$ cat src/rtl/crtc_reg_ctrl.sv
// 6845-style CRTC register file: CPU writes land in a shadow bank that is committed to the live timing bank at vsync rise.
// Optional CRTC_READBACK_EN enables data-register reads of R12..R17; otherwise cpu_data_o is tied to zero.
module crtc_reg_ctrl #(
    parameter bit COMMIT_ON_VSYNC = 1'b1,
    parameter int NUM_REGS        = 18
) (
    input  logic        reset_i,
    input  logic        cclk_i,
    input  logic        cpu_cs_i,
    input  logic        cpu_rs_i,
    input  logic        cpu_we_i,
    input  logic [7:0]  cpu_data_i,
    output logic [7:0]  cpu_data_o,
    input  logic        v_sync_i,
    output logic        pending_o,
    output logic [7:0]  h_total_o,
    output logic [7:0]  h_displayed_o,
    output logic [7:0]  h_sync_pos_o,
    output logic [7:0]  sync_width_o,
    output logic [6:0]  v_total_o,
    output logic [4:0]  v_total_adj_o,
    output logic [6:0]  v_displayed_o,
    output logic [6:0]  v_sync_pos_o,
    output logic [4:0]  max_scan_line_o,
    output logic [13:0] start_addr_o
);

    // state   | meaning
    // IDLE    | shadow and live banks match
    // PENDING | shadow holds writes waiting for the next vsync rise
    typedef enum logic {IDLE, PENDING} state_t;

    state_t      state_q, state_d;
    logic [4:0]  addr_q;
    logic [7:0]  shadow [NUM_REGS];
    logic        v_sync_q;
    logic        vsync_rise;
    logic        data_wr;
    logic        commit;

    function automatic logic [7:0] reg_default(input logic [4:0] idx);
        case (idx)
            5'd0:    return 8'd63;
            5'd1:    return 8'd40;
            5'd2:    return 8'd48;
            5'd3:    return 8'h15;
            5'd4:    return 8'd32;
            5'd6:    return 8'd25;
            5'd7:    return 8'd28;
            5'd9:    return 8'd7;
            5'd12:   return 8'h10;
            default: return 8'h00;
        endcase
    endfunction

    // R16/R17 are read-only light-pen registers: a zero mask marks them unwritable.
    function automatic logic [7:0] reg_mask(input logic [4:0] idx);
        case (idx)
            5'd4, 5'd6, 5'd7, 5'd10: return 8'h7F;
            5'd5, 5'd9, 5'd11:       return 8'h1F;
            5'd12, 5'd14:            return 8'h3F;
            5'd16, 5'd17:            return 8'h00;
            default:                 return 8'hFF;
        endcase
    endfunction

    assign vsync_rise = v_sync_i & ~v_sync_q;
    assign data_wr    = cpu_cs_i & cpu_we_i & cpu_rs_i & (int'(addr_q) < NUM_REGS)
                        & (reg_mask(addr_q) != 8'h00);

    always_comb begin
        state_d = state_q;
        commit  = 1'b0;
        if (COMMIT_ON_VSYNC) begin
            case (state_q)
                IDLE: begin
                    if (data_wr) state_d = PENDING;
                end
                PENDING: begin
                    if (vsync_rise) begin
                        commit  = 1'b1;
                        state_d = data_wr ? PENDING : IDLE;
                    end
                end
                default: state_d = IDLE;
            endcase
        end else begin
            state_d = IDLE;
            commit  = 1'b1;
        end
    end

    always_ff @(posedge cclk_i or posedge reset_i) begin
        if (reset_i) begin
            state_q  <= IDLE;
            addr_q   <= '0;
            v_sync_q <= 1'b0;
            for (int i = 0; i < NUM_REGS; i++) shadow[i] <= reg_default(5'(i));
        end else begin
            state_q  <= state_d;
            v_sync_q <= v_sync_i;
            if (cpu_cs_i & cpu_we_i & ~cpu_rs_i) addr_q <= cpu_data_i[4:0];
            if (data_wr) shadow[addr_q] <= cpu_data_i & reg_mask(addr_q);
        end
    end

    assign pending_o = (state_q == PENDING);

    // Live bank samples the pre-write shadow, so a write coincident with commit waits a frame.
    always_ff @(posedge cclk_i or posedge reset_i) begin
        if (reset_i) begin
            h_total_o       <= 8'd63;
            h_displayed_o   <= 8'd40;
            h_sync_pos_o    <= 8'd48;
            sync_width_o    <= 8'h15;
            v_total_o       <= 7'd32;
            v_total_adj_o   <= 5'd0;
            v_displayed_o   <= 7'd25;
            v_sync_pos_o    <= 7'd28;
            max_scan_line_o <= 5'd7;
            start_addr_o    <= 14'h1000;
        end else if (commit) begin
            h_total_o       <= shadow[0];
            h_displayed_o   <= shadow[1];
            h_sync_pos_o    <= shadow[2];
            sync_width_o    <= shadow[3];
            v_total_o       <= shadow[4][6:0];
            v_total_adj_o   <= shadow[5][4:0];
            v_displayed_o   <= shadow[6][6:0];
            v_sync_pos_o    <= shadow[7][6:0];
            max_scan_line_o <= shadow[9][4:0];
            start_addr_o    <= {shadow[12][5:0], shadow[13]};
        end
    end

`ifdef CRTC_READBACK_EN
    always_ff @(posedge cclk_i or posedge reset_i) begin
        if (reset_i) begin
            cpu_data_o <= 8'h00;
        end else if (cpu_cs_i & ~cpu_we_i) begin
            if (cpu_rs_i && addr_q >= 5'd12 && int'(addr_q) < NUM_REGS)
                cpu_data_o <= shadow[addr_q];
            else
                cpu_data_o <= 8'h00;
        end
    end
`else
    assign cpu_data_o = 8'h00;
`endif

endmodule

$ cat config.mk
export PLATFORM = asap7
export DESIGN_NAME = crtc_reg_ctrl
export DESIGN_NICKNAME = d
export VERILOG_FILES = /design/src/rtl/crtc_reg_ctrl.sv
export SDC_FILE = /design/constraint.sdc
export NUM_CORES = 1
export LEC_CHECK = 0
export CAP_MARGIN = 5
export CORE_UTILIZATION = 55
export CORNER = TC
export DETAILED_ROUTE_END_ITERATION = 10
export DONT_BUFFER_PORTS = 1
export PLACE_DENSITY = 0.78
export SYNTH_ARGS = -nofsm -noshare
export SYNTH_HDL_FRONTEND = slang
export SYNTH_SLANG_ARGS = --single-unit
$ cat constraint.sdc
# times in ps, capacitances in fF
create_clock -name cclk_i -period 1061 [get_ports cclk_i]
set_input_delay 159.15 -clock cclk_i [delete_from_list [all_inputs] [get_ports cclk_i]]
set_output_delay 159.15 -clock cclk_i [all_outputs]
set_load 0.5 [all_outputs]
After elaboration in Yosys (flattened, before gate mapping)
Memories as Yosys holds them, arrays and structs flattened. Cells that the tools add are included.

Word-level logic and storage cells: 58. Bits of input ports: 14. RAM bits: 0. Memories: 2. Bits in registers: 228. Memory bits (read-only): 512. Bits in latches: 0.

Bitwise logic cells: 11. Multiplexer cells: 9. Eq/ne operators: 0. Add/subtract/negate cells: 0. $mul: 0. Shift operators: 0. Reduce and logical (&&, ||, !) cells: 2. Magnitude comparators: 3. Divide/modulo/power cells: 0.

Memory list: (name not given) (words 32, width 8, rd ports 1, clocked after memory_dff 0, write ports 0, RTL line 58) `case (idx)`; (name not given) (words 32, width 8, rd ports 1, clocked after memory_dff 0, write ports 0, RTL line 58).

Operator list (number): bitwise mux 144 bit (1); demux 8 bit (select 5 bit) (1); two-way mux 8 bit (2); AND 8 bit (1); nonzero test 8 bit (1); AND 1 bit (6); greater-or-equal comparator 6 bit, second input constant (1); < comparator 6 x 1 -> 1 bit, second input constant (1); NOT 5 -> 6 bit (1); < comparator 5 bit, second input constant (1); two-way mux 1 bit (4); NOT 1 bit (3); one-hot mux 1 bit (2 select lines) (1); logical AND 1 bit (1).

Logic depth before layout (Yosys ltp)
Gate-level depths: netlist of the first run.

Word-level depth: 7. Gate-level depth with buffers: 7. Gate-level depth less buffers: 4.

Worst setup path after synthesis of the first run
OpenSTA, ideal clock, no wires.

Path type: input-to-reg. Start point: input cpu_rs_i. End point: register shadow[32] in the netlist's numbering. Slack: 728.6 ps. Data arrival time: 324.0 ps. Stages: 7. Library setup time: 8.4 ps. Path buffers: 3. Cell sequence: AND4x1 -> BUFx6f -> AND4x1 -> BUFx6f -> BUFx12f -> NOR2x1 -> AO21x2.

Longest elaborated chain between the ends: 3.

RTL lines: start: declaration (RTL line 10) `input logic cpu_rs_i,`; AND 1 bit (2 in series) (RTL line 68) `assign data_wr = cpu_cs_i & cpu_we_i & cpu_rs_i & (int'(addr_q) < NUM_REGS)`; AND 1 bit (RTL line 69) `& (reg_mask(addr_q) != 8'h00);`; end signal: indexed assignment (RTL line 103) `if (data_wr) shadow[addr_q] <= cpu_data_i & reg_mask(addr_q);`; end: declaration (RTL line 35) `logic [7:0] shadow [NUM_REGS];`.

No other way between the ends. A chain may end at the register's enable or synchronous reset.

==> results of run 1 <==
[how the worst min path moves through the flow]
stage                     start              end  slack (ps)  cells after the start
finish                 v_sync_i         v_sync_q          62                      0
global route           v_sync_i         v_sync_q          56                      0
CTS                    v_sync_i         v_sync_q          60                      0
detailed placement  shadow[117]  sync_width_o[5]          71                      2
global placement     shadow[85]  v_sync_pos_o[5]          71                      2
floorplan           shadow[117]  sync_width_o[5]          69                      2
[layer usage]
metal	GRT usage (%)	vias to the layer above	wire length, um
M1	-	2190	-
M2	20.97	3316	626
M3	17.83	442	872
M4	2.886	75	213
M5	2.267	0	49
M6	0	0	0
M7	0	-	0
[power by group]
group / leakage, uW / internal, uW / switching, uW
logic: 0.0389 / 56.8 / 56.0
registers: 0.0312 / 244 / 23.7
clock network: 0.00735 / 90.5 / 65.2
[cell type report]
class	instances	area [sq um]	share of cell area, %
clock buffer	24	4.578	3.981
clock inverter	7	0.5540	0.4818
inverter	100	4.418	3.842
multi-input combinational	358	33.72	29.33
sequential	161	61.03	53.07
tap	100	2.916	2.536
tie	169	7.392	6.428
timing repair buffer	3	0.3791	0.3297
[placed cells by master, fill, tap and decap left out]
master and instances:
AND4x2 1, TIELOx1 8, OA21x2 112, INVx4 4, TIEHIx1 161, NAND2x1 108
NOR2x1 46, BUFx3 1, AND4x1 3, BUFx10 19, BUFx2 1, INVx1 99
AO21x2 2, INVx3 4, NAND3x1 1, AND5x1 3, AO21x1 54, BUFx6f 2
OR5x1 3, OR3x1 2, AND5x2 2, OR4x1 1, AND2x2 15, BUFx4 1
BUFx8 3, AND3x1 5, DFFASRHQNx1 161
[metrics by stage]
step                      utilization, %  power, uW  setup slack [ps]
after floorplan                        -      372.2             208.7
after global placement             59.57      382.1             686.7
after detailed placement           59.57      384.6             679.6
after CTS                          62.35      538.9             739.8
after global routing               62.35      552.6             733.7
final                              62.35      535.7             740.9
[Yosys cell counts]
master,count
NOR2x1,46
BUFx3,13
AND5x1,3
AND4x1,3
AND4x2,1
BUFx2,24
OA21x2,112
NAND2x1,108
TIEHIx1,1
AND2x2,15
DFFASRHQNx1,161
AO21x1,54
AND5x2,2
OR4x1,1
BUFx12f,1
BUFx6f,7
NAND3x1,1
TIELOx1,1
OR3x1,2
AND3x1,5
AO21x2,2
INVx1,100
OR5x1,3
[state kept, by name (all words and copies together) (netlist names), 7 cells and up]
register	count
h_total_o	8
start_addr_o	14
h_displayed_o	8
v_sync_pos_o	7
v_total_o	7
shadow	77
sync_width_o	8
h_sync_pos_o	8
v_displayed_o	7
[cell families after synthesis]
family                 count (synthesis)  synth area share [%]
AOI/OAI and AO/OA                    168                 15.82
buffers and inverters                145                 8.264
DFF                                  161                 59.03
other                                  2               0.08461
and+or+nand+nor                      190                 16.80
==> impl_metrics.env, run 1 <==
export IMPL_layout_nets=824
export IMPL_portBuffers=0
export IMPL_status="complete, no violations"
export IMPL_yosysUniqueCellTypes=23
export IMPL_cts_tree="built"
export IMPL_die_area_sq_um=246.8
export IMPL_vias_per_cell=6.533
export IMPL_clock_sinks=161
export IMPL_required_ps=1106
export IMPL_slew_viol_final=0
export IMPL_synth_top_area_share_pct=59.03
export IMPL_min_path_type="in2reg"
export IMPL_stdcell_area_sq_um=115.0
export IMPL_reg2reg_to="shadow[32]"
export IMPL_crit_family="buffers and inverters"
export IMPL_cts_root_buf="BUFx4"
export IMPL_grt_max_degree=107
export IMPL_fmax_mhz=3124
export IMPL_cts_resized=0
export IMPL_grt_usage_pct=8.933
export IMPL_critPathBufInv=2
export IMPL_crit_cells=2
export IMPL_synth_area_leaders="DFFASRHQNx1 (59%), OA21x2 (11%), NAND2x1 (9.1%)"
export IMPL_yosysWarnings=1
export IMPL_path_max_fanout=106
export IMPL_crit_start="reset_i"
export IMPL_io_pin_count=100
export IMPL_setup_viol=0
export IMPL_ctsLongestPathBuffers=2
export IMPL_slowest_delay_ps=72
export IMPL_cp_arrival_ps=366
export IMPL_start_util_pct=56.06
export IMPL_clk_latency_ps=85
export IMPL_routedWlPerCell_um=1.911
export IMPL_numCtsBuffers=17
export IMPL_cts_setup_buffers=0
export IMPL_cp_cell_sequence="INVx4 -> BUFx6f"
export IMPL_clock_skew_ps=6.511
export IMPL_setup_tns_ps=0
export IMPL_htree_num_levels=4
export IMPL_wirelength_um=1762
export IMPL_p_per_area_mw_per_mm2=4659
export IMPL_row_count=50
export IMPL_dr_total_vias=6023
export IMPL_slowest_stage="BUFx6f"
export IMPL_nFillCells=923
export IMPL_finalCriticalPeriod_ps=320.1
export IMPL_drcViolationCount=0
export IMPL_grt_pass1_wl_um=2800
export IMPL_place_inst=891
export IMPL_startpoint_type="primary input"
export IMPL_critical_path_class="in2async"
export IMPL_irDropWorstVdd_uv=1409
export IMPL_rsz0062_at_grt="false"
export IMPL_grt_pass1_vias=5473
export IMPL_drv_cap=0
export IMPL_firstDrtPassIters=4
export IMPL_max_slew_margin_pct=20.19
export IMPL_worst_pin_slew_ps=255.4
export IMPL_postPlaceCellArea_sq_um=109.9
export IMPL_end_kind="async pin"
export IMPL_clk_pin_slew_ps=15
export IMPL_routabilityCongestion=0.5420
export IMPL_fp_dieH_um=15.71
export IMPL_place_hpwl_um=1219
export IMPL_grt_ovfl_total=0
export IMPL_drive_gt1_share_pct=20.32
export IMPL_synth_area_sq_um=103.4
export IMPL_die_w_um=15.71
export IMPL_finalCritPeriodShare_pct=30.17
export IMPL_holdWs_ps=62.11
export IMPL_core_area_sq_um=184.4
export IMPL_postSynthAreaPerCell_sq_um=0.1552
export IMPL_finalHoldViolations=0
export IMPL_synth_top_cell_by_area="DFFASRHQNx1"
export IMPL_antenna_cells=0
export IMPL_ys_ff_latch=161
export IMPL_p_leak_uw=0.07739
export IMPL_post_layout_nonfiller_instances=922
export IMPL_cts_hold_buffers=0
export IMPL_critical_path_endpoint="shadow[131]"
export IMPL_area_delta_synth_final_pct=11.22
export IMPL_initialDrtViolationCount=194
export IMPL_r2r_slack_ps=744
export IMPL_synthCells=666
export IMPL_r2r_cells=4
export IMPL_antenna_violating_nets_post_route=0
export IMPL_ys_seq_area_share_pct=59.03
export IMPL_worstReg2RegStart="addr_q[1]"
Note: power is estimated with default switching activity, not from simulation.
==> inputs of run 2 (changes only) <==
Clock period 1061 ps to 310 ps, I/O delays scaled along.
==> impl_metrics.env, run 2 (synthesis gave the netlist of run 1 again) <==
export IMPL_worst_pin_slew_ps=196.7
export IMPL_grt_ovfl_total=0
export IMPL_core_area_sq_um=184.4
export IMPL_irDropWorstVdd_uv=4666
export IMPL_top_regs="shadow x77, start_addr_o x14"
export IMPL_holdWs_ps=4.074
export IMPL_die_area_sq_um=246.8
export IMPL_wirelength_um=1866
export IMPL_htree_num_levels=4
export IMPL_grt_max_degree=81
export IMPL_portBuffers=0
export IMPL_grt_pass1_vias=5738
export IMPL_pre_cts_slack_ps=37.54
export IMPL_regMostFlops="shadow"
export IMPL_firstDrtPassIters=4
export IMPL_nFillCells=917
export IMPL_grt_usage_pct=9.440
export IMPL_routedWlPerCell_um=1.950
export IMPL_final_cell_mix="DFFASRHQNx1 (161), TIEHIx1 (161), OA21x2 (112), NAND2x1 (108), INVx1 (99)"
export IMPL_cts_resized=0
export IMPL_power_uw=1809
export IMPL_stdcell_area_sq_um=117.6
export IMPL_setup_viol=0
export IMPL_setup_tns_ps=0
export IMPL_ctsLongestPathBuffers=2
export IMPL_row_count=50
export IMPL_drv_cap=0
export IMPL_cts_setup_buffers=0
export IMPL_vias_per_cell=6.582
export IMPL_rsz0062_at_grt="false"
export IMPL_required_ps=386
export IMPL_finalCritPeriodShare_pct=91.48
export IMPL_largest_reg_flops=77
export IMPL_clk_pin_slew_ps=16
export IMPL_startpoint_type="register"
export IMPL_fmax_mhz=3526
export IMPL_worst_slack_ps=26.43
export IMPL_p_per_area_mw_per_mm2=15390
export IMPL_drive_gt1_share_pct=23.57
export IMPL_finalCriticalPeriod_ps=283.6
export IMPL_area_delta_synth_final_pct=13.74
export IMPL_numCtsBuffers=17
export IMPL_place_hpwl_um=1251
export IMPL_multi_input_area_sq_um=33.72
export IMPL_path_max_fanout=12
export IMPL_cp_cell_sequence="AND4x1 -> AND3x1 -> NOR2x1 -> AO21x1"
export IMPL_end_kind="register"
export IMPL_max_slew_margin_pct=38.53
export IMPL_cts_tree="built"
export IMPL_slowest_delay_ps=78
export IMPL_start_util_pct=56.06
export IMPL_seqCellArea_sq_um=61.03
export IMPL_clock_skew_ps=5.363
export IMPL_dr_total_vias=6299
export IMPL_initialDrtViolationCount=169
export IMPL_cp_arrival_ps=359
export IMPL_p_leak_uw=0.08059
export IMPL_antenna_violating_nets_post_route=0
export IMPL_slowest_stage="AND3x1"
export IMPL_critical_path_class="reg2reg"
export IMPL_clock_sinks=161
export IMPL_status="complete, no violations"
export IMPL_drcViolationCount=0
export IMPL_finalHoldViolations=0
export IMPL_min_path_type="in2reg"
export IMPL_cts_root_buf="BUFx4"
export IMPL_antenna_cells=0
export IMPL_layout_nets=860
export IMPL_routabilityCongestion=0.6055
export IMPL_die_w_um=15.71
export IMPL_cts_hold_buffers=21
export IMPL_fp_dieH_um=15.71
export IMPL_clk_latency_ps=84
export IMPL_postPlaceCellArea_sq_um=111.0
export IMPL_slew_viol_final=0
export IMPL_grt_pass1_wl_um=2949
export IMPL_io_pin_count=100
==> run 2: worst max-delay path: cells and delay by family (launching register included) <==
kind | cells | cell delay [ps]
AO/OA/AOI/OAI | 1 | 25
flip-flops | 1 | 77
AND/OR/NAND/NOR | 3 | 169
==> run 2: worst paths after layout <==
| kind | slack, ps | cells after the start | from | to |
|---|---|---|---|---|
| max | 26 | 4 | addr_q[1] | shadow[40] |
| min | 4 | 3 | cpu_data_i[1] | addr_q[1] |
| max reg2reg | 26 | 4 | addr_q[1] | shadow[40] |
| min reg2reg | 67 | 2 | shadow[119] | sync_width_o[7] |
| max in group asynchronous | 153 | 5 | reset_i | shadow[112] |
| min in group asynchronous | 6 | 4 | reset_i | shadow[109] |
==> run 2: cell type report <==
| cell class | count | share of cell area (%) |
|---|---|---|
| timing repair buffer | 39 | 2.963 |
| sequential | 161 | 51.90 |
| tap | 100 | 2.480 |
| clock buffer | 21 | 3.311 |
| clock inverter | 9 | 0.6076 |
| inverter | 100 | 3.769 |
| tie | 169 | 6.286 |
| multi-input combinational | 358 | 28.68 |
==> run 2: per-stage QoR <==
stage	utilization, %	instances
final	63.75	957
after global routing	63.75	957
after CTS	63.52	951
after detailed placement	60.19	900
after global placement	60.19	900
after floorplan	-	833
==> run 2: layer usage <==
layer	track usage (%)	routed length, um	share of wire, %	vias up
M7	0	0	0	-
M6	0	0	0	0
M5	2.117	49	2.6	0
M4	4.072	240	13	73
M3	18.67	915	49	470
M2	21.67	661	35	3495
M1	-	-	-	2261
==> run 2: report_power, final <==
part / switching (uW) / internal, uW
Sequential: 76.6 / 833
Combinational: 202 / 204
Clock: 226 / 268
==> inputs of run 3 (changes only) <==
Settings changed: CORE_MARGIN set to 0.75.
==> impl_metrics.env, run 3 (synthesis gave the netlist of run 1 again) <==
export IMPL_status="complete, no violations"
export IMPL_worst_pin_slew_ps=202.1
export IMPL_cp_arrival_ps=340
export IMPL_nFillCells=861
export IMPL_slowest_delay_ps=54
export IMPL_path_max_fanout=86
export IMPL_routedWlPerCell_um=1.916
export IMPL_finalCriticalPeriod_ps=275.5
export IMPL_grt_pass1_wl_um=2920
export IMPL_row_count=50
export IMPL_largest_reg_flops=77
export IMPL_start_util_pct=56.06
export IMPL_area_delta_synth_final_pct=14.68
export IMPL_io_pin_count=100
export IMPL_fmax_mhz=3630
export IMPL_crit_family="simple AND/OR/NAND/NOR gates"
export IMPL_holdCritStartpoint="cpu_data_i[6]"
export IMPL_top_regs="shadow x77, start_addr_o x14"
export IMPL_clk_pin_slew_ps=16
export IMPL_end_kind="register"
export IMPL_cts_hold_buffers=21
export IMPL_final_cell_mix="DFFASRHQNx1 (161), TIEHIx1 (161), OA21x2 (112), NAND2x1 (108), INVx1 (99)"
export IMPL_power_uw=1857
export IMPL_die_w_um=15.21
export IMPL_critical_path_class="reg2reg"
export IMPL_startpoint_type="register"
export IMPL_min_path_type="in2reg"
export IMPL_place_hpwl_um=1224
export IMPL_ctsLongestPathBuffers=2
export IMPL_finalHoldViolations=0
export IMPL_critPathBufInv=2
export IMPL_drive_gt1_share_pct=24.01
export IMPL_die_area_sq_um=231.3
export IMPL_grt_pass1_vias=5754
export IMPL_setup_viol=0
export IMPL_firstDrtPassIters=4
export IMPL_core_area_sq_um=184.4
export IMPL_grt_usage_pct=9.946
export IMPL_clock_sinks=161
export IMPL_r2r_cells=5
export IMPL_clk_latency_ps=89
export IMPL_numCtsBuffers=17
export IMPL_whs_path_depth=3
export IMPL_slowest_stage="DFFASRHQNx1"
export IMPL_cp_cell_sequence="INVx1 -> AND3x1 -> BUFx24 -> NAND2x1 -> OA21x2"
export IMPL_antenna_cells=0
export IMPL_irDropWorstVdd_uv=4399
export IMPL_slew_viol_final=0
export IMPL_r2r_slack_ps=35
export IMPL_initialDrtViolationCount=172
export IMPL_rsz0062_at_grt="false"
export IMPL_worstReg2RegStart="pending_o"
export IMPL_p_per_area_mw_per_mm2=15670
export IMPL_fp_dieH_um=15.21
export IMPL_drcViolationCount=0
export IMPL_cts_root_buf="BUFx4"
export IMPL_htree_num_levels=4
export IMPL_p_leak_uw=0.08224
export IMPL_regMostFlops="shadow"
export IMPL_max_slew_margin_pct=36.84
export IMPL_setup_tns_ps=0
export IMPL_holdPathEnd="shadow[110]"
export IMPL_cts_resized=0
export IMPL_drv_cap=0
export IMPL_antenna_violating_nets_post_route=0
export IMPL_reg2reg_to="max_scan_line_o[3]"
export IMPL_finalCritPeriodShare_pct=88.87
export IMPL_cts_setup_buffers=0
export IMPL_wirelength_um=1843
export IMPL_routabilityCongestion=0.5819
export IMPL_vias_per_cell=6.542
export IMPL_dr_total_vias=6293
export IMPL_portBuffers=0
export IMPL_required_ps=374
export IMPL_grt_max_degree=87
export IMPL_layout_nets=863
export IMPL_grt_ovfl_total=0
export IMPL_clock_skew_ps=10.47
export IMPL_cts_tree="built"
[run 3: cell count changes in the layout (fill, tap and decap cells not counted), sizes merged]
| cell | before | now |
|---|---|---|
| BUF | 60 | 68 |
| INV | 109 | 106 |
[run 3: layer usage]
metal / track usage, % / vias up / wire length, um
M1: - / 2269 / -
M2: 23.74 / 3494 / 650
M3: 19.43 / 461 / 902
M4: 3.760 / 69 / 236
M5: 2.408 / 0 / 53
M6: 0 / 0 / 0
M7: 0 / - / 0
[run 3: how the worst max path moves through the flow]
stage	cells past startpoint	from	to	slack, ps
floorplan	1	reset_i	h_displayed_o[3]	30
global placement	4	addr_q[1]	shadow[41]	48
detailed placement	3	addr_q[1]	shadow[42]	40
CTS	4	addr_q[1]	shadow[42]	36
global route	4	addr_q[1]	shadow[42]	25
finish	5	pending_o	max_scan_line_o[3]	35
[run 3: tightest hold or removal path, delay by kind of cell]
| kind | cells | cell delay, ps |
|---|---|---|
| simple gates | 1 | 22 |
| compound gates | 1 | 17 |
| buf+inv | 1 | 17 |
[run 3: metrics by stage]
| step | hold WS [ps] | util, % | instances | worst slack [ps] | area, sq um |
|---|---|---|---|---|---|
| 4_1_cts | 0.06616 | 63.97 | 954 | 35.72 | 118.0 |
| 3_5_place_dp | 36.45 | 60.30 | 901 | 39.98 | 111.2 |
| 2_1_floorplan | 36.12 | - | 833 | 30.37 | 110.7 |
| 3_3_place_gp | 36.44 | 60.30 | 901 | 47.74 | 111.2 |
| 6_report | 4.268 | 64.28 | 962 | 34.50 | 118.6 |
| 5_1_grt | 1.450 | 64.28 | 962 | 25.39 | 118.6 |
[run 3: final cells by class]
| class | count | area, sq um | share of cell area [%] |
|---|---|---|---|
| multi-input combinational | 358 | 33.72 | 28.44 |
| tie | 169 | 7.392 | 6.235 |
| clock inverter | 6 | 0.5103 | 0.4304 |
| sequential | 161 | 61.03 | 51.48 |
| clock buffer | 26 | 4.724 | 3.984 |
| inverter | 100 | 4.432 | 3.738 |
| tap | 100 | 2.916 | 2.459 |
| timing repair buffer | 42 | 3.835 | 3.234 |
[run 3: where the power goes]
part / internal, uW / switching (uW) / total [uW]
clock network: 316 / 227 / 543
registers: 833 / 77.0 / 910
logic: 205 / 200 / 405
